Note: the PDK is modified. The flow below ran on IHP SG13G2 with a modified .lib file, in which the cells' delays, pin capacitances and power were randomly rescaled. The results are therefore not those of the original IHP SG13G2. The other PDK files (.lef, .gds, wire RC) are unchanged.

==> src/rtl/gray_arbiter_if.sv <==
// Bundles the requester handshake and Gray-counter control/status seen by gray_arbiter.
// The slave modport is the arbiter's view. The master modport is the view of the requesters and counter.
interface gray_arbiter_if #(
    parameter int STEP_W = 4,
    parameter int WRAP_W = 4
);
    logic [1:0]        i_req;
    logic [1:0]        i_clr;
    logic [STEP_W-1:0] i_steps0;
    logic [STEP_W-1:0] i_steps1;
    logic [1:0]        o_gnt;
    logic [1:0]        o_done;
    logic [2:0]        o_result;
    logic [WRAP_W-1:0] o_wraps;
    logic              o_cnt_en;
    logic              o_cnt_reset;
    logic [2:0]        i_cnt_value;
    logic              i_cnt_overflow;
    logic              o_err;

    modport slave (
        input  i_req, i_clr, i_steps0, i_steps1, i_cnt_value, i_cnt_overflow,
        output o_gnt, o_done, o_result, o_wraps, o_cnt_en, o_cnt_reset, o_err
    );

    modport master (
        output i_req, i_clr, i_steps0, i_steps1, i_cnt_value, i_cnt_overflow,
        input  o_gnt, o_done, o_result, o_wraps, o_cnt_en, o_cnt_reset, o_err
    );
endinterface

==> src/rtl/gray_arbiter.sv <==
// Round-robin sharing of one 3-bit Gray step counter between two requesters: step-N or clear, then Done + result.
// Optional GRAY_CHECK_EN adds a shadow Gray model that raises a sticky Err on counter misbehaviour.
module gray_arbiter #(
    parameter int STEP_W = 4,
    parameter int WRAP_W = 4
) (
    input  logic           i_clk,
    input  logic           i_reset,
    gray_arbiter_if.slave  bus
);
    localparam logic [2:0] ST_INIT  = 3'd0;
    localparam logic [2:0] ST_IDLE  = 3'd1;
    localparam logic [2:0] ST_STEP  = 3'd2;
    localparam logic [2:0] ST_CLEAR = 3'd3;
    localparam logic [2:0] ST_DONE  = 3'd4;
    localparam logic [2:0] ST_RESP  = 3'd5;

    logic [2:0]        r_state;
    logic              r_rr;
    logic              r_win;
    logic [1:0]        r_gnt;
    logic [STEP_W-1:0] r_remain;
    logic [WRAP_W-1:0] r_wrap;
    logic [2:0]        r_result;
    logic [WRAP_W-1:0] r_wraps;

    logic              w_win;
    logic [STEP_W-1:0] w_steps;

    always_comb begin
        w_win = 1'b0;
        if (bus.i_req == 2'b11) begin
            w_win = r_rr;
        end else begin
            w_win = bus.i_req[1];
        end
        w_steps = w_win ? bus.i_steps1 : bus.i_steps0;
    end

    always_ff @(posedge i_clk) begin
        if (i_reset) begin
            r_state  <= ST_INIT;
            r_rr     <= 1'b0;
            r_win    <= 1'b0;
            r_gnt    <= 2'b00;
            r_remain <= '0;
            r_wrap   <= '0;
            r_result <= 3'b000;
            r_wraps  <= '0;
        end else begin
            case (r_state)
                ST_INIT: r_state <= ST_IDLE;
                ST_IDLE: begin
                    if (bus.i_req != 2'b00) begin
                        r_win    <= w_win;
                        r_gnt    <= w_win ? 2'b10 : 2'b01;
                        r_remain <= w_steps;
                        r_wrap   <= '0;
                        if (bus.i_clr[w_win]) begin
                            r_state <= ST_CLEAR;
                        end else if (w_steps == '0) begin
                            r_state <= ST_DONE;
                        end else begin
                            r_state <= ST_STEP;
                        end
                    end
                end
                ST_STEP: begin
                    // Value 100 is the last code before the counter rolls back to 000.
                    if (bus.i_cnt_value == 3'b100 && !(&r_wrap)) begin
                        r_wrap <= r_wrap + 1'b1;
                    end
                    r_remain <= r_remain - 1'b1;
                    if (r_remain == STEP_W'(1)) begin
                        r_state <= ST_DONE;
                    end
                end
                ST_CLEAR: r_state <= ST_DONE;
                ST_DONE: begin
                    r_result <= bus.i_cnt_value;
                    r_wraps  <= r_wrap;
                    r_state  <= ST_RESP;
                end
                ST_RESP: begin
                    r_gnt   <= 2'b00;
                    r_rr    <= ~r_win;
                    r_state <= ST_IDLE;
                end
                default: r_state <= ST_INIT;
            endcase
        end
    end

    assign bus.o_gnt       = r_gnt;
    assign bus.o_done      = (r_state == ST_RESP) ? r_gnt : 2'b00;
    assign bus.o_result    = r_result;
    assign bus.o_wraps     = r_wraps;
    assign bus.o_cnt_en    = (r_state == ST_INIT) || (r_state == ST_STEP) || (r_state == ST_CLEAR);
    assign bus.o_cnt_reset = (r_state == ST_INIT) || (r_state == ST_CLEAR);

`ifdef GRAY_CHECK_EN
    logic [2:0] r_exp;
    logic       r_wrapped;
    logic       r_err;

    function automatic logic [2:0] gray_next(input logic [2:0] g);
        logic [2:0] b;
        b[2] = g[2];
        b[1] = b[2] ^ g[1];
        b[0] = b[1] ^ g[0];
        b    = b + 3'd1;
        return b ^ (b >> 1);
    endfunction

    always_ff @(posedge i_clk) begin
        if (i_reset) begin
            r_exp     <= 3'b000;
            r_wrapped <= 1'b0;
            r_err     <= 1'b0;
        end else begin
            case (r_state)
                ST_INIT: begin
                    r_exp     <= 3'b000;
                    r_wrapped <= 1'b0;
                end
                ST_CLEAR: r_exp <= 3'b000;
                ST_STEP: begin
                    r_exp <= gray_next(r_exp);
                    if (bus.i_cnt_value == 3'b100) begin
                        r_wrapped <= 1'b1;
                    end
                end
                ST_IDLE, ST_DONE, ST_RESP: begin
                    // Only checked while the counter is idle, so its value must match the model exactly.
                    if (bus.i_cnt_value != r_exp || (r_wrapped && !bus.i_cnt_overflow)) begin
                        r_err <= 1'b1;
                    end
                end
                default: r_exp <= r_exp;
            endcase
        end
    end

    assign bus.o_err = r_err;
`else
    assign bus.o_err = 1'b0;
`endif
endmodule
==> src/flat_wrapper.sv <==
// flat-port wrapper written by rule: the top's interface ports become plain ports
module gray_arbiter_flat 
#(
    parameter int STEP_W = 4,
    parameter int WRAP_W = 4
)
  (i_clk, i_reset, bus_i_req, bus_i_clr, bus_i_steps0, bus_i_steps1, bus_i_cnt_value, bus_i_cnt_overflow, bus_o_gnt, bus_o_done, bus_o_result, bus_o_wraps, bus_o_cnt_en, bus_o_cnt_reset, bus_o_err);
  gray_arbiter_if #(.STEP_W(STEP_W), .WRAP_W(WRAP_W)) bus_i ();
  input  logic i_clk;
  input  logic i_reset;
  input wire logic [$bits(bus_i.i_req)-1:0] bus_i_req;
  input wire logic [$bits(bus_i.i_clr)-1:0] bus_i_clr;
  input wire logic [$bits(bus_i.i_steps0)-1:0] bus_i_steps0;
  input wire logic [$bits(bus_i.i_steps1)-1:0] bus_i_steps1;
  input wire logic [$bits(bus_i.i_cnt_value)-1:0] bus_i_cnt_value;
  input wire logic [$bits(bus_i.i_cnt_overflow)-1:0] bus_i_cnt_overflow;
  output wire logic [$bits(bus_i.o_gnt)-1:0] bus_o_gnt;
  output wire logic [$bits(bus_i.o_done)-1:0] bus_o_done;
  output wire logic [$bits(bus_i.o_result)-1:0] bus_o_result;
  output wire logic [$bits(bus_i.o_wraps)-1:0] bus_o_wraps;
  output wire logic [$bits(bus_i.o_cnt_en)-1:0] bus_o_cnt_en;
  output wire logic [$bits(bus_i.o_cnt_reset)-1:0] bus_o_cnt_reset;
  output wire logic [$bits(bus_i.o_err)-1:0] bus_o_err;
  assign bus_i.i_req = bus_i_req;
  assign bus_i.i_clr = bus_i_clr;
  assign bus_i.i_steps0 = bus_i_steps0;
  assign bus_i.i_steps1 = bus_i_steps1;
  assign bus_i.i_cnt_value = bus_i_cnt_value;
  assign bus_i.i_cnt_overflow = bus_i_cnt_overflow;
  assign bus_o_gnt = bus_i.o_gnt;
  assign bus_o_done = bus_i.o_done;
  assign bus_o_result = bus_i.o_result;
  assign bus_o_wraps = bus_i.o_wraps;
  assign bus_o_cnt_en = bus_i.o_cnt_en;
  assign bus_o_cnt_reset = bus_i.o_cnt_reset;
  assign bus_o_err = bus_i.o_err;
  gray_arbiter #(.STEP_W(STEP_W), .WRAP_W(WRAP_W)) u_core (.i_clk(i_clk), .i_reset(i_reset), .bus(bus_i));
endmodule
==> config.mk <==
export PLATFORM = ihp-sg13g2
export DESIGN_NAME = gray_arbiter_flat
export DESIGN_NICKNAME = d
export VERILOG_FILES = /design/src/rtl/gray_arbiter_if.sv /design/src/rtl/gray_arbiter.sv /design/src/flat_wrapper.sv
export SDC_FILE = /design/constraint.sdc
export NUM_CORES = 1
export LEC_CHECK = 0
export BUFFER_PORTS_ARGS = -buffer_cell sg13g2_buf_2
export CAP_MARGIN = 20
export CORE_MARGIN = 20
export CORE_UTILIZATION = 46
export DETAILED_ROUTE_END_ITERATION = 10
export LIB_FILES = /design/modified/sg13g2_stdcell_typ_1p20V_25C.lib
export PLACE_DENSITY = 0.7
export RECOVER_POWER = 100
export SLEW_MARGIN = 25
export SYNTH_ARGS = -nofsm -noshare
export SYNTH_HDL_FRONTEND = slang
export SYNTH_SLANG_ARGS = --single-unit
==> constraint.sdc <==
create_clock -name i_clk -period 1.7 [get_ports i_clk]
set_clock_uncertainty 0.2 [all_clocks]
set_input_delay 0.17 -clock i_clk [delete_from_list [all_inputs] [get_ports i_clk]]
set_output_delay 0.17 -clock i_clk [all_outputs]
set_load 0.03 [all_outputs]
==> ihp-sg13g2_excerpts/config.mk <==
# From ihp-sg13g2/config.mk (excerpt)
# The design's config.mk overrides what is set with ?=.
export DONT_USE_CELLS += \
sg13g2_lgcp_1 \
sg13g2_sighold \
sg13g2_slgcp_1 \
sg13g2_dfrbp_2
export IO_PLACER_V ?= Metal2
export IO_PLACER_H ?= Metal3
export MIN_ROUTING_LAYER    ?= Metal2
export MAX_ROUTING_LAYER    ?= Metal5
==> ihp-sg13g2_excerpts/tech.lef <==
# From ihp-sg13g2/lef/sg13g2_tech.lef (excerpt)
LAYER Metal2
  TYPE ROUTING ;
  DIRECTION VERTICAL ;
  PITCH 0.48 ;
  WIDTH 0.20 ;
END Metal2
LAYER Metal3
  TYPE ROUTING ;
  DIRECTION HORIZONTAL ;
  PITCH 0.42 ;
  WIDTH 0.20 ;
END Metal3
LAYER Metal4
  TYPE ROUTING ;
  DIRECTION VERTICAL ;
  PITCH 0.48 ;
  WIDTH 0.20 ;
END Metal4
LAYER Metal5
  TYPE ROUTING ;
  DIRECTION HORIZONTAL ;
  PITCH 0.42 ;
  WIDTH 0.20 ;
END Metal5
# From ihp-sg13g2/lef/sg13g2_stdcell.lef (excerpt)
SITE CoreSite
  CLASS CORE ;
  SIZE 0.48 BY 3.78 ;
END CoreSite
==> ihp-sg13g2_excerpts/setRC.tcl <==
# From ihp-sg13g2/setRC.tcl (excerpt)
# kohm/um and pF/um, for estimates until the routed wires are extracted.
set_layer_rc -layer Metal2 -resistance 2.53519E-03 -capacitance 1.69121E-04
set_layer_rc -layer Metal3 -resistance 1.54329E-03 -capacitance 1.82832E-04
set_layer_rc -layer Metal4 -resistance 6.31424E-04 -capacitance 1.66454E-04
set_layer_rc -layer Metal5 -resistance 6.84051E-04 -capacitance 8.57431E-05
set_wire_rc -signal -resistance 2.07259E-03 -capacitance 1.73072E-04
set_wire_rc -clock -resistance 2.48603E-03 -capacitance 1.44812E-04
==> ihp-sg13g2_excerpts/modified/cells.lib <==
/* modified .lib (not the original values) */
/* An excerpt, not the whole library; the values are the modified ones that the flow read. It holds,
   for a selection of cell families, the type with the most instances after synthesis of the first
   run. Some cells of the worst setup path after synthesis of the first run are included. Some of
   that path's arcs have their delay table, with only the index points near the path's slews and
   loads. Where several tables fit an arc's edges, the slowest sets its delay; tables that set no
   delay on this path are left out. The other tables are samples, cut to their first index points.
   Other cells, attributes and tables are omitted. */
/* /design/modified/sg13g2_stdcell_typ_1p20V_25C.lib (modified) */
library (sg13g2_stdcell_typ_1p20V_25C) {
  delay_model : table_lookup;
  capacitive_load_unit (1,pf);
  leakage_power_unit : "1pW";
  time_unit : "1ns";
  voltage_unit : "1V";
  nom_voltage : 1.2;
  power_lut_template (POWER_7x7ds1) {
    variable_1 : input_transition_time;
    variable_2 : total_output_net_capacitance;
  }
  lu_table_template (TIMING_DELAY_7x7ds1) {
    variable_1 : input_net_transition;
    variable_2 : total_output_net_capacitance;
  }
  power_lut_template (passive_POWER_7x1ds1) {
    variable_1 : input_transition_time;
  }
  cell (sg13g2_a21oi_1) {
    area : 9.072;
    cell_leakage_power : 251.849;
    pin (Y) {
      direction : "output";
      function : "!((A1*A2)+B1)";
      max_capacitance : 0.3;
    }
    pin (A1) {
      direction : "input";
      capacitance : 0.00277281;
      rise_capacitance : 0.00274705;
      fall_capacitance : 0.00279857;
    }
    pin (A2) {
      direction : "input";
      capacitance : 0.00280553;
      rise_capacitance : 0.00284815;
      fall_capacitance : 0.00276291;
    }
    pin (B1) {
      direction : "input";
      capacitance : 0.00264803;
      rise_capacitance : 0.0027129;
      fall_capacitance : 0.00258317;
    }
  }
  cell (sg13g2_a221oi_1) {
    area : 14.5152;
    pin (Y) {
      direction : "output";
      function : "!((A1*A2)+(B1*B2)+C1)";
      max_capacitance : 0.3;
      timing () {
        related_pin : "A2";
        timing_sense : negative_unate;
        timing_type : combinational;
        when : "(A1 * B1 * !B2 * !C1)";
        cell_rise (TIMING_DELAY_7x7ds1) {
          index_1 ("0.0186, 0.0966, 0.174");
          index_2 ("0.001, 0.0234");
          values ( \
            "0.145904, 0.391483", \
            "0.183132, 0.430258", \
            "0.208423, 0.459063" \
          );
        }
      }
    }
    pin (A1) {
      direction : "input";
      capacitance : 0.00272923;
      rise_capacitance : 0.00270595;
      fall_capacitance : 0.0027525;
    }
    pin (A2) {
      direction : "input";
      capacitance : 0.00276227;
      rise_capacitance : 0.0028067;
      fall_capacitance : 0.00271785;
    }
    pin (B1) {
      direction : "input";
      capacitance : 0.00269057;
      rise_capacitance : 0.00268291;
      fall_capacitance : 0.00269822;
    }
    pin (B2) {
      direction : "input";
      capacitance : 0.00277894;
      rise_capacitance : 0.00283843;
      fall_capacitance : 0.00271946;
    }
    pin (C1) {
      direction : "input";
      capacitance : 0.00262743;
      rise_capacitance : 0.0026987;
      fall_capacitance : 0.00255616;
    }
  }
  cell (sg13g2_and2_1) {
    area : 9.072;
    cell_leakage_power : 271.092;
    pin (X) {
      direction : "output";
      function : "(A*B)";
      max_capacitance : 0.3;
      timing () {
        related_pin : "B";
        timing_sense : positive_unate;
        timing_type : combinational;
        cell_rise (TIMING_DELAY_7x7ds1) {
          index_1 ("0.0186, 0.0966");
          index_2 ("0.001, 0.0234");
          values ( \
            "0.116218, 0.229119", \
            "0.166922, 0.281119" \
          );
        }
      }
    }
    pin (A) {
      direction : "input";
      capacitance : 0.00343246;
      rise_capacitance : 0.0034349;
      fall_capacitance : 0.00343;
    }
    pin (B) {
      direction : "input";
      capacitance : 0.00342376;
      rise_capacitance : 0.00349583;
      fall_capacitance : 0.0033517;
    }
  }
  cell (sg13g2_buf_4) {
    area : 14.5152;
    cell_leakage_power : 506.031;
    pin (X) {
      direction : "output";
      function : "A";
      max_capacitance : 1.2;
      timing () {
        related_pin : "A";
        timing_sense : positive_unate;
        timing_type : combinational;
        cell_rise (TIMING_DELAY_7x7ds1) {
          index_1 ("0.0186, 0.0966");
          index_2 ("0.001, 0.0936, 0.156");
          values ( \
            "0.137474, 0.284156, 0.369558", \
            "0.21837, 0.367347, 0.452305" \
          );
        }
      }
    }
    pin (A) {
      direction : "input";
      capacitance : 0.00459067;
      rise_capacitance : 0.00478541;
      fall_capacitance : 0.00439594;
    }
  }
  cell (sg13g2_dfrbpq_1) {
    area : 48.9888;
    cell_leakage_power : 893.403;
    pin (Q) {
      direction : "output";
      function : "IQ";
      max_capacitance : 0.3;
      timing () {
        related_pin : "CLK";
        timing_sense : non_unate;
        timing_type : rising_edge;
        cell_rise (TIMING_DELAY_7x7ds1) {
          index_1 ("0.0186, 0.0966");
          index_2 ("0.001, 0.0234");
          values ( \
            "0.192264, 0.272514", \
            "0.238476, 0.319433" \
          );
        }
      }
    }
    pin (CLK) {
      direction : "input";
      capacitance : 0.00326822;
      rise_capacitance : 0.00350383;
      fall_capacitance : 0.00299334;
      internal_power () {
        rise_power (passive_POWER_7x1ds1) {
          index_1 ("0.0186, 0.0966");
          values ( \
            "0.00817463, 0.00788877" \
          );
        }
      }
    }
    pin (D) {
      direction : "input";
      capacitance : 0.00167515;
      rise_capacitance : 0.00166325;
      fall_capacitance : 0.00168707;
    }
    pin (RESET_B) {
      direction : "input";
      capacitance : 0.00600226;
      rise_capacitance : 0.00601398;
      fall_capacitance : 0.00599249;
    }
    ff (IQ,IQN) {
      clear : "RESET_B'";
      clocked_on : "CLK";
      next_state : "D";
    }
  }
  cell (sg13g2_inv_1) {
    area : 5.4432;
    cell_leakage_power : 165.068;
    pin (Y) {
      direction : "output";
      function : "!(A)";
      max_capacitance : 0.3;
      timing () {
        related_pin : "A";
        timing_sense : negative_unate;
        timing_type : combinational;
        cell_rise (TIMING_DELAY_7x7ds1) {
          index_1 ("0.0186, 0.0966, 0.174");
          index_2 ("0.001, 0.0234");
          values ( \
            "0.0269398, 0.111215", \
            "0.0521818, 0.166866", \
            "0.0647917, 0.210949" \
          );
        }
      }
    }
    pin (A) {
      direction : "input";
      capacitance : 0.00286745;
      rise_capacitance : 0.0029192;
      fall_capacitance : 0.00281571;
    }
  }
  cell (sg13g2_mux2_1) {
    area : 18.144;
    cell_leakage_power : 694.676;
    pin (X) {
      direction : "output";
      function : "(!S*A0)+(S*A1)";
      max_capacitance : 0.3;
      timing () {
        related_pin : "S";
        timing_sense : negative_unate;
        timing_type : combinational;
        when : "(A0 * !A1)";
        cell_fall (TIMING_DELAY_7x7ds1) {
          index_1 ("0.0186, 0.0966");
          index_2 ("0.001, 0.0234");
          values ( \
            "0.169101, 0.249714", \
            "0.20983, 0.290356" \
          );
        }
      }
    }
    pin (A0) {
      direction : "input";
      capacitance : 0.00364252;
      rise_capacitance : 0.00369814;
      fall_capacitance : 0.00358688;
    }
    pin (A1) {
      direction : "input";
      capacitance : 0.00377884;
      rise_capacitance : 0.00383424;
      fall_capacitance : 0.00372344;
    }
    pin (S) {
      direction : "input";
      capacitance : 0.00661591;
      rise_capacitance : 0.00667653;
      fall_capacitance : 0.00655528;
    }
  }
  cell (sg13g2_nand2_1) {
    area : 7.2576;
    cell_leakage_power : 212.863;
    pin (Y) {
      direction : "output";
      function : "!(A*B)";
      max_capacitance : 0.3;
      internal_power () {
        related_pin : "B";
        rise_power (POWER_7x7ds1) {
          index_1 ("0.0186, 0.0966");
          index_2 ("0.001, 0.0234");
          values ( \
            "0.00195651, 0.00210449", \
            "0.0018035, 0.00196796" \
          );
        }
      }
    }
    pin (A) {
      direction : "input";
      capacitance : 0.00346312;
      rise_capacitance : 0.00351317;
      fall_capacitance : 0.00341306;
    }
    pin (B) {
      direction : "input";
      capacitance : 0.00357374;
      rise_capacitance : 0.00371524;
      fall_capacitance : 0.00343224;
    }
  }
  cell (sg13g2_nand2b_2) {
    area : 14.5152;
    pin (Y) {
      direction : "output";
      function : "!(!A_N*B)";
      max_capacitance : 0.6;
      timing () {
        related_pin : "A_N";
        timing_sense : positive_unate;
        timing_type : combinational;
        cell_rise (TIMING_DELAY_7x7ds1) {
          index_1 ("0.0186, 0.0966");
          index_2 ("0.001, 0.0468");
          values ( \
            "0.10253, 0.205707", \
            "0.162044, 0.266171" \
          );
        }
      }
    }
    pin (A_N) {
      direction : "input";
      capacitance : 0.00263962;
      rise_capacitance : 0.00267851;
      fall_capacitance : 0.00260074;
    }
    pin (B) {
      direction : "input";
      capacitance : 0.00673879;
      rise_capacitance : 0.00685006;
      fall_capacitance : 0.00662753;
    }
  }
  cell (sg13g2_nor2_1) {
    area : 7.2576;
    cell_leakage_power : 199.016;
    pin (Y) {
      direction : "output";
      function : "!(A+B)";
      max_capacitance : 0.3;
      timing () {
        related_pin : "B";
        timing_sense : negative_unate;
        timing_type : combinational;
        cell_fall (TIMING_DELAY_7x7ds1) {
          index_1 ("0.0966, 0.174");
          index_2 ("0.001, 0.0234");
          values ( \
            "0.0440604, 0.122177", \
            "0.0556345, 0.15724" \
          );
        }
      }
      internal_power () {
        related_pin : "B";
        rise_power (POWER_7x7ds1) {
          index_1 ("0.0186, 0.0966");
          index_2 ("0.001, 0.0234");
          values ( \
            "0.00165321, 0.00196243", \
            "0.00159147, 0.00177497" \
          );
        }
      }
    }
    pin (A) {
      direction : "input";
      capacitance : 0.00301027;
      rise_capacitance : 0.00298206;
      fall_capacitance : 0.00303849;
    }
    pin (B) {
      direction : "input";
      capacitance : 0.00288987;
      rise_capacitance : 0.00296284;
      fall_capacitance : 0.00281689;
    }
  }
  cell (sg13g2_o21ai_1) {
    area : 9.072;
    cell_leakage_power : 333.063;
    pin (Y) {
      direction : "output";
      function : "!((A1+A2)*B1)";
      max_capacitance : 0.3;
      timing () {
        related_pin : "A1";
        timing_sense : negative_unate;
        timing_type : combinational;
        cell_rise (TIMING_DELAY_7x7ds1) {
          index_1 ("0.0186, 0.0966");
          index_2 ("0.001, 0.0234, 0.039");
          values ( \
            "0.0668415, 0.223627, 0.330984", \
            "0.0953483, 0.256032, 0.363672" \
          );
        }
      }
    }
    pin (A1) {
      direction : "input";
      capacitance : 0.00360756;
      rise_capacitance : 0.00370667;
      fall_capacitance : 0.00350844;
    }
    pin (A2) {
      direction : "input";
      capacitance : 0.00357444;
      rise_capacitance : 0.00377447;
      fall_capacitance : 0.00337442;
    }
    pin (B1) {
      direction : "input";
      capacitance : 0.0034343;
      rise_capacitance : 0.00353059;
      fall_capacitance : 0.00333801;
    }
  }
  cell (sg13g2_or3_1) {
    area : 12.7008;
    cell_leakage_power : 186.542;
    pin (X) {
      direction : "output";
      function : "(A+B+C)";
      max_capacitance : 0.3;
      timing () {
        related_pin : "A";
        timing_sense : positive_unate;
        timing_type : combinational;
        cell_rise (TIMING_DELAY_7x7ds1) {
          index_1 ("0.0186, 0.0966");
          index_2 ("0.001, 0.0234");
          values ( \
            "0.0684298, 0.140129", \
            "0.111769, 0.183886" \
          );
        }
      }
    }
    pin (A) {
      direction : "input";
      capacitance : 0.00347627;
      rise_capacitance : 0.00349045;
      fall_capacitance : 0.0034621;
    }
    pin (B) {
      direction : "input";
      capacitance : 0.00338702;
      rise_capacitance : 0.00343627;
      fall_capacitance : 0.00333778;
    }
    pin (C) {
      direction : "input";
      capacitance : 0.00322013;
      rise_capacitance : 0.00334918;
      fall_capacitance : 0.00309109;
    }
  }
  cell (sg13g2_tiehi) {
    area : 7.2576;
    cell_leakage_power : 95.2284;
    pin (L_HI) {
      direction : "output";
      function : "1";
    }
  }
}
# results with the modified .lib
* Use of the excerpt's cells after synthesis of the first run *
cells by type
  library cell      count  area (um2)
  nand2_1           25     181.4
  dfrbpq_1          22     1077.8
  nor2_1            19     137.9
  a21oi_1           14     127.0
  o21ai_1           10     90.7
  and2_1            6      54.4
  inv_1             4      21.8
  mux2_1            3      54.4
  a221oi_1          3      43.5
  buf_4             2      29.0
  nand2b_2          2      29.0
  or3_1             2      25.4
  tiehi             1      7.3
  other types (16)  37     413.6
  total             150    2293.3

* Worst setup path after synthesis of the first run, arc by arc *
No wires, ideal clock.

launch
  path type = register -> register
  launch clock arrival = 0.0000 ns

arcs
  library cell  arc       transitions   input slew (ns)  output load (pF)  arc delay (ns)  arrival at the output (ns)
  dfrbpq_1      CLK to Q  rise to rise  0.0000           0.0099            0.2131          0.2131
  nand2b_2      A_N to Y  rise to rise  0.0631           0.0072            0.1506          0.3636
  and2_1        B to X    rise to rise  0.0515           0.0048            0.1568          0.5204
  buf_4         A to X    rise to rise  0.0558           0.0286            0.2201          0.7405
  mux2_1        S to X    rise to fall  0.0904           0.0027            0.2128          0.9533
  a221oi_1      A2 to Y   fall to rise  0.0415           0.0030            0.1784          1.1316
  nor2_1        B to Y    rise to fall  0.1328           0.0017            0.0522          1.1838

at the end point
  arrival = 1.1838 ns
  required time = 1.3487 ns
  slack = 0.1648 ns

# results with the modified .lib
==> results.md, run 1 <==
* Pwr/cell area at 321 nW/µm²
* Max-fanout violation count at 0
* Hold path start: bus_i_steps1[3]
* RSZ-0062 raised after global routing: yes
* Post-synth top cells: nand2_1 (25), dfrbpq_1 (22), nor2_1 (19)
* Max Root-Sink Buffers at 2
* Die H at 111 µm
* Sw Pwr at 257 µW
* CTS tree: done
* Clk sink count at 22
* Die area at 12200 µm²
* Number of I/O pins at 32
* Reg2reg start: u_core.r_state[0]
* Failing checks: negative setup slack
* Routed length on Metal4 at 68 µm
* Vias in the first global route at 1198
* Worst Path Buf+Inv at 1
* Max Clk Rate at 545 MHz
* Leakage at 190 nW
* Hold WC Path Type: primary input to flip-flop
* Drt initial violations at 65
* Clock slew seen by the registers of the worst setup and hold paths at 100 ps
* Max-Cap Viols at 0
* CTS Buf Count at 5
* Antenna violations before repair at 0
* Avg WL per Cell at 20.0 µm
* Area delta synth->final at 32.8%
* Clock power share at 24.4%
* Slew Limit Fails at 0
* Unique masters post-synth at 29
* CP delay by family, top: simple AND/OR/NAND/NOR gates
* WS Path Type: flip-flop to output port
* First-pass GRT wire length at 7.07 mm
* Skew-Pair Late Insertion Delay at 440 ps
* # H-tree levels at 2
* Seq/Total Area, Yosys at 47.0%
* Share of cells above drive strength 1 at 19.3%
* Antenna-violating nets left at 0
* Critical path's slowest cell: dfrbpq_2
* Die X at 111 µm
* ANT cells at 0
* Final hold violations at 0
* Pint at 720 µW
* DR vias/cell at 5.32
* Crit. End Element: output port
* Tcrit/Tclk final at 108%
* Post-synth top area cell: dfrbpq_1
* WHS Path Cells at 4
* Tap cells at 0
* #FFs+latches synth at 22
* Part of the power in registers at 56.6%
* Worst-path maximum fanout at 3
* GRT Util Overall at 5.24%
* # rows at 17
* Metal3 wire length at 1.94 mm
* Worst VDD drop at 2.76 mV
* Port-buffer cells at 29
* NumNets Final at 246
* Placer Congestion at 0.556
* Initial Util at 50.9%
* # DRC at 0
* R2r endpoint: u_core.r_remain[1]
* Worst setup path startpoint: u_core.r_state[0]
* TritonRoute pass-1 iters at 4
* Worst path cell trace: nor2b_2 > and2_2 > and2_1 > buf_8
* Worst Slack Setup Final at -133 ps
* FF-to-FF setup slack at -130 ps
* Top FF cell, synth: dfrbpq_1
* Cells after Synth at 150
* DR vias at 1213
* Most frequent cell after synthesis: nand2_1
* Cell Area, Synth at 2290 µm²
* Root Driver: buf_4
* Setup-failing EPs final at 15
* Req. time, crit path at 1330 ps
* Min Tclk post-route at 1830 ps
* Crit path largest cell delay at 270 ps
* Largest net degree at the start of global routing at 9
* Hold EP: u_core.r_remain[3]
* Critical Path Start Type: flip-flop
* Combinational power share at 19.0%
* Synth top area share at 47.0%
* Critical path arrival at 1460 ps
* Slew @ Worst Pin at 325 ps
* Final WL at 4.57 mm
* Post-Syn Area per Cell at 15.3 µm²
* R2r worst-path depth at 7
* Rel. slew slack at 87.0%
* Tot Pwr at 977 µW
* Final hold slack at 11.5 ps
* Core area at 4500 µm²
* DP Wirelength at 3.37 mm
* Yosys warnings at 1
* Net Sw Frac at 26.3%
* Outcome: complete, but fails checks
* Top cells by area, synth: dfrbpq_1 (47%), nand2_1 (7.9%), nor2_1 (6.0%), a21oi_1 (5.5%), o21ai_1 (4.0%)
* Metal2 wire length at 2.56 mm
* GRT overflow at 0
-- worst reg2reg max path, delay by kind of cell (launching register included) --
family	cells	stage delay, ps
and+or+nand+nor	3	570
buffers and inverters	2	490
DFF	1	270
AOI/OAI and AO/OA	2	170
-- cell type report --
type,count,area (µm²)
sequential,22,1080
tie,23,167
fill,225,1460
inverter,4,23.6
timing repair buffer,56,573
multi-input combinational,116,1110
clock buffer,7,90.7
-- timing repair --
| action | CTS | global route |
|---|---|---|
| endpoints found under the hold margin | 12 | 1 |
| pin swaps | 1 | 2 |
| setup endpoints to repair | 4 | 21 |
| resized for setup | 7 | 3 |
| hold buffers | 9 | 1 |
| setup buffers | 6 | 2 |
-- registers in the layout, indices dropped and copies added (netlist names) --
name                 cells
u_core.bus.o_gnt         2
u_core.bus.o_result      3
u_core.bus.o_wraps       4
u_core.r_remain          4
u_core.r_rr              1
u_core.r_state           3
u_core.r_win             1
u_core.r_wrap            4
-- power groups by stage --
stage | Clock (mW) | Combinational (mW) | Sequential [mW]
global route | 0.259 | 0.205 | 0.555
detailed placement | 0 | 0.155 | 0.569
floorplan | 0 | 0.106 | 0.571
finish | 0.238 | 0.186 | 0.553
CTS | 0.243 | 0.178 | 0.553
global placement | 0 | 0.153 | 0.568
-- through the flow --
stage                     instance area (µm²)  TNS, ps  util (%)  std cells  setup slack [ps]
after floorplan                          2450        0         -        171               165
after global placement                   2700        0      59.9        203               105
after detailed placement                 2700        0      59.9        203              86.4
after CTS                                3010     -582      66.9        225              -132
after global routing                     3050    -3000      67.6        228              -221
final                                    3050    -1130      67.6        228              -133
-- worst max-delay path by stage --
stage                                     to  slack, ps  cells after the start
after CTS                      bus_o_done[0]       -130                      4
after global routing      u_core.r_remain[1]       -220                      7
after global placement    u_core.r_remain[0]        110                      5
after detailed placement    u_core.r_wrap[1]         90                      5
after floorplan           u_core.r_remain[0]        160                      6
final                          bus_o_done[1]       -130                      4
-- placed cells by master, fill, tap and decap left out --
cell type / instances
inv_2: 1
nor2b_2: 1
nand3b_1: 2
and2_2: 2
tielo: 1
buf_2: 22
nor3_2: 1
buf_1: 23
dfrbpq_1: 19
dfrbpq_2: 3
nor2b_1: 6
nand4_1: 2
nor2_1: 19
or3_1: 2
and2_1: 4
a22oi_1: 3
dlygate4sd3_1: 10
nand2_1: 25
nand2b_1: 5
buf_4: 6
or2_1: 2
a21oi_2: 1
mux2_1: 3
a221oi_1: 3
nand2b_2: 2
mux2_2: 2
nor3_1: 4
a21oi_1: 14
nor4_1: 2
nor4_2: 1
o21ai_1: 10
inv_1: 3
buf_8: 2
tiehi: 22
-- per-layer routing --
layer / track usage, % / share of wire (%)
Metal5: 0 / 0
Metal4: 0 / 1.5
Metal3: 8.12 / 42
Metal2: 13.5 / 56
-- cells by family (layout without fill, tap and decap cells) --
group           after synthesis  count (layout)  share of synthesized area [%]
mux                           5               5                           4.11
compound gates               31              31                           13.4
flops                        22              22                           47.0
simple gates                 80              80                           30.5
buf+inv                      10              67                           4.35
other cells                   2              23                          0.633
No activity file was read; power rests on OpenSTA's default activity.
==> inputs of run 2 (changes only) <==
--- a/config.mk
+++ b/config.mk
@@ -14,4 +14,5 @@
 export PLACE_DENSITY = 0.7
 export RECOVER_POWER = 100
+export SKIP_LAST_GASP = 1
 export SLEW_MARGIN = 25
 export SYNTH_ARGS = -nofsm -noshare
==> constraint.sdc (replaced) <==
create_clock -name i_clk -period 1.7 [get_ports i_clk]
set_clock_uncertainty 0.2 [all_clocks]
set_input_delay 0.34 -clock i_clk [delete_from_list [all_inputs] [get_ports i_clk]]
set_output_delay 0.34 -clock i_clk [all_outputs]
set_load 0.03 [all_outputs]
# results with the modified .lib
==> results.md, run 2 (synthesized netlist as in run 1, its figures left out) <==
* Worst Slack Setup Final at -285 ps
* Die area at 12200 µm²
* Slew @ Worst Pin at 326 ps
* Area delta synth->final at 28.6%
* Setup-failing EPs final at 13
* DR vias at 1187
* Highest-count cells in the layout ignoring fill and taps: buf_1 (26), nand2_1 (25), buf_2 (23)
* DP Wirelength at 3.55 mm
* Avg WL per Cell at 20.5 µm
* First-pass GRT wire length at 7.11 mm
* ANT cells at 0
* Largest net degree at the start of global routing at 9
* Outcome: complete, but fails checks
* Clock power share at 24.2%
* Root Driver: buf_4
* Antenna-violating nets left at 0
* Critical path arrival at 1440 ps
* Die H at 111 µm
* Final core occ at 65.5%
* Hold WC Path Type: primary input to flip-flop
* WHS Path Cells at 3
* Skew-Pair Late Insertion Delay at 430 ps
* Net Sw Frac at 26.3%
* Antenna violations before repair at 0
* Number of I/O pins at 32
* TritonRoute pass-1 iters at 4
* GRT overflow at 0
* Placed cell count at 205
* WS Path Type: flip-flop to output port
* Port-buffer cells at 29
* Final instance area at 2950 µm²
* Part of the power in registers at 56.9%
* Combinational power share at 18.9%
* Critical Path Start Type: flip-flop
* Vias in the first global route at 1215
* Cell Area, Placed at 2710 µm²
* Drt initial violations at 67
* NumNets Final at 242
* Slew Limit Fails at 0
* # rows at 17
* Pwr/cell area at 330 nW/µm²
* Tap cells at 0
* Leakage at 191 nW
* Metal2 wire length at 2.50 mm
* FF-to-FF setup slack at -100 ps
* Max Clk Rate at 504 MHz
* Routed length on Metal4 at 65 µm
* Die X at 111 µm
* Clock slew seen by the registers of the worst setup and hold paths at 100 ps
* Pre-CTS WS at -68.1 ps
* Rel. slew slack at 87.0%
* Tcrit/Tclk final at 117%
* Metal3 wire length at 2.03 mm
* Initial Util at 50.9%
* Tot Pwr at 973 µW
* Final Non-Filler Cells at 224
* Setup TNS at -1500 ps
* Min Tclk post-route at 1980 ps
* Most common cell after layout, fill and taps aside: buf_1
* R2r worst-path depth at 7
* RSZ-0062 raised after global routing: yes
* Pint at 717 µW
* Max-Cap Viols at 0
* Failing checks: negative setup slack
* DR vias/cell at 5.30
* Final WL at 4.59 mm
* Worst-path maximum fanout at 3
* Share of cells above drive strength 1 at 20.1%
* Max-fanout violation count at 0
* Req. time, crit path at 1160 ps
* Worst VDD drop at 2.38 mV
* # H-tree levels at 2
* Max Root-Sink Buffers at 2
* # DRC at 0
* Crit. End Element: output port
* CTS tree: done
* CTS Buf Count at 5
* GRT Util Overall at 5.23%
* Final hold slack at 13.0 ps
* Final hold violations at 0
* Sw Pwr at 256 µW
* Clk sink count at 22
* Placer Congestion at 0.556
* Core area at 4500 µm²
-- run 2: changes by cell type in the layout (fill, tap and decap cells not counted) --
cell,before,now
dlygate4sd3_1,10,2
buf_1,23,26
buf_2,22,23
inv_1,3,4
inv_2,1,0
nor2_1,19,18
nor2_2,0,1
-- run 2: power by group through the flow --
stage | logic (mW) | clock network, mW | registers, mW
after floorplan | 0.106 | 0 | 0.571
after global placement | 0.152 | 0 | 0.569
after detailed placement | 0.157 | 0 | 0.570
after CTS | 0.181 | 0.243 | 0.553
after global routing | 0.203 | 0.264 | 0.555
final | 0.184 | 0.236 | 0.554
-- run 2: area by class of cell --
type | count | area (µm²)
Clock buffer | 7 | 90.7
Fill cell | 245 | 1550
Multi-Input combinational cell | 116 | 1110
Timing Repair Buffer | 52 | 474
Tie cell | 23 | 167
Inverter | 4 | 21.8
Sequential cell | 22 | 1080
-- run 2: critical path, cell delays in order, from the launching register on --
cell	delay, ps
dfrbpq_2	270
nor2b_2	110
and2_2	210
and2_1	210
buf_8	210
-- run 2: path summary, 6_finish.rpt --
check,start,to
hold / removal,bus_i_cnt_value[2],u_core.bus.o_result[2]
setup / recovery,u_core.r_state[0],bus_o_done[0]
setup reg to reg,u_core.r_state[0],u_core.r_state[1]
hold reg to reg,u_core.r_win,u_core.r_win
-- run 2: timing repair --
item                                    in CTS  in global routing
hold buffers                                 1                  1
pin swaps                                    3                  2
setup buffers                                9                  1
endpoints found under the hold margin        2                  1
endpoints found under the setup margin       6                 22
gates resized for setup                      9                  1
-- run 2: layer usage --
layer   track usage (%)  vias to the layer above  part of all wire (%)
Metal5                0                        -                     0
Metal4                0                        0                   1.4
Metal3             8.32                       14                    44
Metal2             13.2                      524                    54
Metal1                -                      649                     -
==> inputs of run 3 (changes only) <==
PLACE_DENSITY = default   (was 0.7)
PLACE_DENSITY_LB_ADDON = 0.08   (was default)
clock period = 2.3 ns   (was 1.7 ns; I/O delays follow)
# results with the modified .lib
==> results.md, run 3 (synthesized netlist as in run 1, its figures left out) <==
* Final instance area at 2780 µm²
* Skew-Pair Late Insertion Delay at 420 ps
* Final hold violations at 0
* NumNets Final at 227
* Antenna violations before repair at 0
* Worst-path maximum fanout at 6
* Max Root-Sink Buffers at 2
* Worst Path Buf+Inv at 1
* Critical path's slowest cell: dfrbpq_2
* Final WL at 4.22 mm
* GRT overflow at 0
* TritonRoute pass-1 iters at 4
* Tap cells at 0
* Setup-failing EPs final at 0
* Hold EP: u_core.r_state[1]
* Avg WL per Cell at 20.2 µm
* Hold WC Path Type: primary input to flip-flop
* Core area at 4500 µm²
* Rel. slew slack at 86.0%
* Metal3 wire length at 1.90 mm
* # H-tree levels at 2
* Clock slew seen by the registers of the worst setup and hold paths at 100 ps
* Highest-count cells in the layout ignoring fill and taps: nand2_1 (25), tiehi (22), dfrbpq_1 (21)
* DP Wirelength at 3.40 mm
* Routed length on Metal4 at 68 µm
* Share of cells above drive strength 1 at 16.3%
* Initial Util at 50.9%
* Min Tclk post-route at 2200 ps
* Vias in the first global route at 1172
* CTS tree: done
* Slew Limit Fails at 0
* R2r endpoint: u_core.r_wrap[1]
* Antenna-violating nets left at 0
* Root Driver: buf_4
* Leakage at 200 nW
* Pre-CTS WS at 407 ps
* Number of I/O pins at 32
* DR vias/cell at 5.53
* DR vias at 1155
* Largest net degree at the start of global routing at 9
* Clk sink count at 22
* Critical Path Start Type: flip-flop
* Worst path cell trace: nor2b_2 > and2_2 > and2_1 > buf_8
* Die X at 111 µm
* Crit path largest cell delay at 300 ps
* Cell Area, Placed at 2670 µm²
* Most common cell after layout, fill and taps aside: nand2_1
* GRT Util Overall at 4.87%
* Max-fanout violation count at 0
* Slew @ Worst Pin at 352 ps
* ANT cells at 0
* Final Non-Filler Cells at 209
* CP delay by family, top: simple AND/OR/NAND/NOR gates
* Reg2reg start: u_core.r_state[2]
* Worst Slack Setup Final at 98.7 ps
* Drt initial violations at 41
* Pwr/cell area at 252 nW/µm²
* Max Clk Rate at 454 MHz
* Placed cell count at 200
* Die H at 111 µm
* Max-Cap Viols at 0
* # DRC at 0
* Worst VDD drop at 2.48 mV
* Req. time, crit path at 1640 ps
* Outcome: completed
* Area delta synth->final at 21.0%
* Critical path arrival at 1540 ps
* Placer Congestion at 0.565
* CTS Buf Count at 5
* Metal2 wire length at 2.25 mm
* R2r worst-path depth at 5
* Hold path start: i_reset
* Crit. End Element: output port
* Port-buffer cells at 29
* WHS Path Cells at 2
* # rows at 17
* Die area at 12200 µm²
* Tcrit/Tclk final at 95.7%
* FF-to-FF setup slack at 330 ps
* First-pass GRT wire length at 6.77 mm
* WS Path Type: flip-flop to output port
run 3: changes by cell type in the layout (fill, tap and decap cells not counted), sizes merged:
cell,change
buf,-13
dlygate4sd3,-2
run 3: how the worst max path moves through the flow:
stage / from / to / slack, ps / cells after the start
final: u_core.r_state[0] / bus_o_done[1] / 100 / 4
after global routing: u_core.r_state[1] / bus_o_cnt_reset / -7 / 5
after CTS: u_core.r_state[0] / bus_o_done[0] / 20 / 4
after detailed placement: bus_i_req[0] / u_core.r_remain[0] / 410 / 6
after global placement: bus_i_req[0] / u_core.r_remain[0] / 450 / 6
after floorplan: bus_i_req[0] / u_core.r_remain[0] / 630 / 6
run 3: final cells by class:
type | instances | area, µm²
clock buffer | 7 | 90.7
fill | 261 | 1730
inverter | 4 | 21.8
multi-input combinational | 116 | 1080
sequential | 22 | 1080
tie | 23 | 167
timing repair buffer | 37 | 334
run 3: what timing repair did:
action | CTS | global route
setup buffers | 0 | 2
hold buffers | 0 | 0
gates cloned | 0 | 0
endpoints found under the setup margin | 2 | 3
hold endpoints to repair | 0 | 0
gates resized for setup | 2 | 4
run 3: routing by layer:
metal,track usage (%),share of wire [%],vias up
Metal5,0,0,-
Metal2,12.3,53,518
Metal4,0,1.6,0
Metal3,7.76,45,14
Metal1,-,-,623
run 3: stage by stage:
step,setup TNS (ps),hold WS (ps),power (mW),utilization (%)
2_1_floorplan,0,151,0.500,-
3_3_place_gp,0,181,0.530,59.4
3_5_place_dp,0,189,0.535,59.4
4_1_cts,0,96.1,0.703,61.5
5_1_grt,-7.41,105,0.736,61.6
6_report,0,107,0.701,61.6
run 3: power breakdown:
part	total, mW	internal [mW]	switching, mW
registers	0.411	0.397	0.0138
clock network	0.174	0.0796	0.0945
logic	0.115	0.0421	0.0728
total	0.701	0.519	0.181
run 3: worst register-to-register path, stage by stage, from the launching register on:
cell	delay, ps
dfrbpq_1	320
buf_1	310
nor4_1	350
a21oi_1	290
nor2_1	140
mux2_1	220
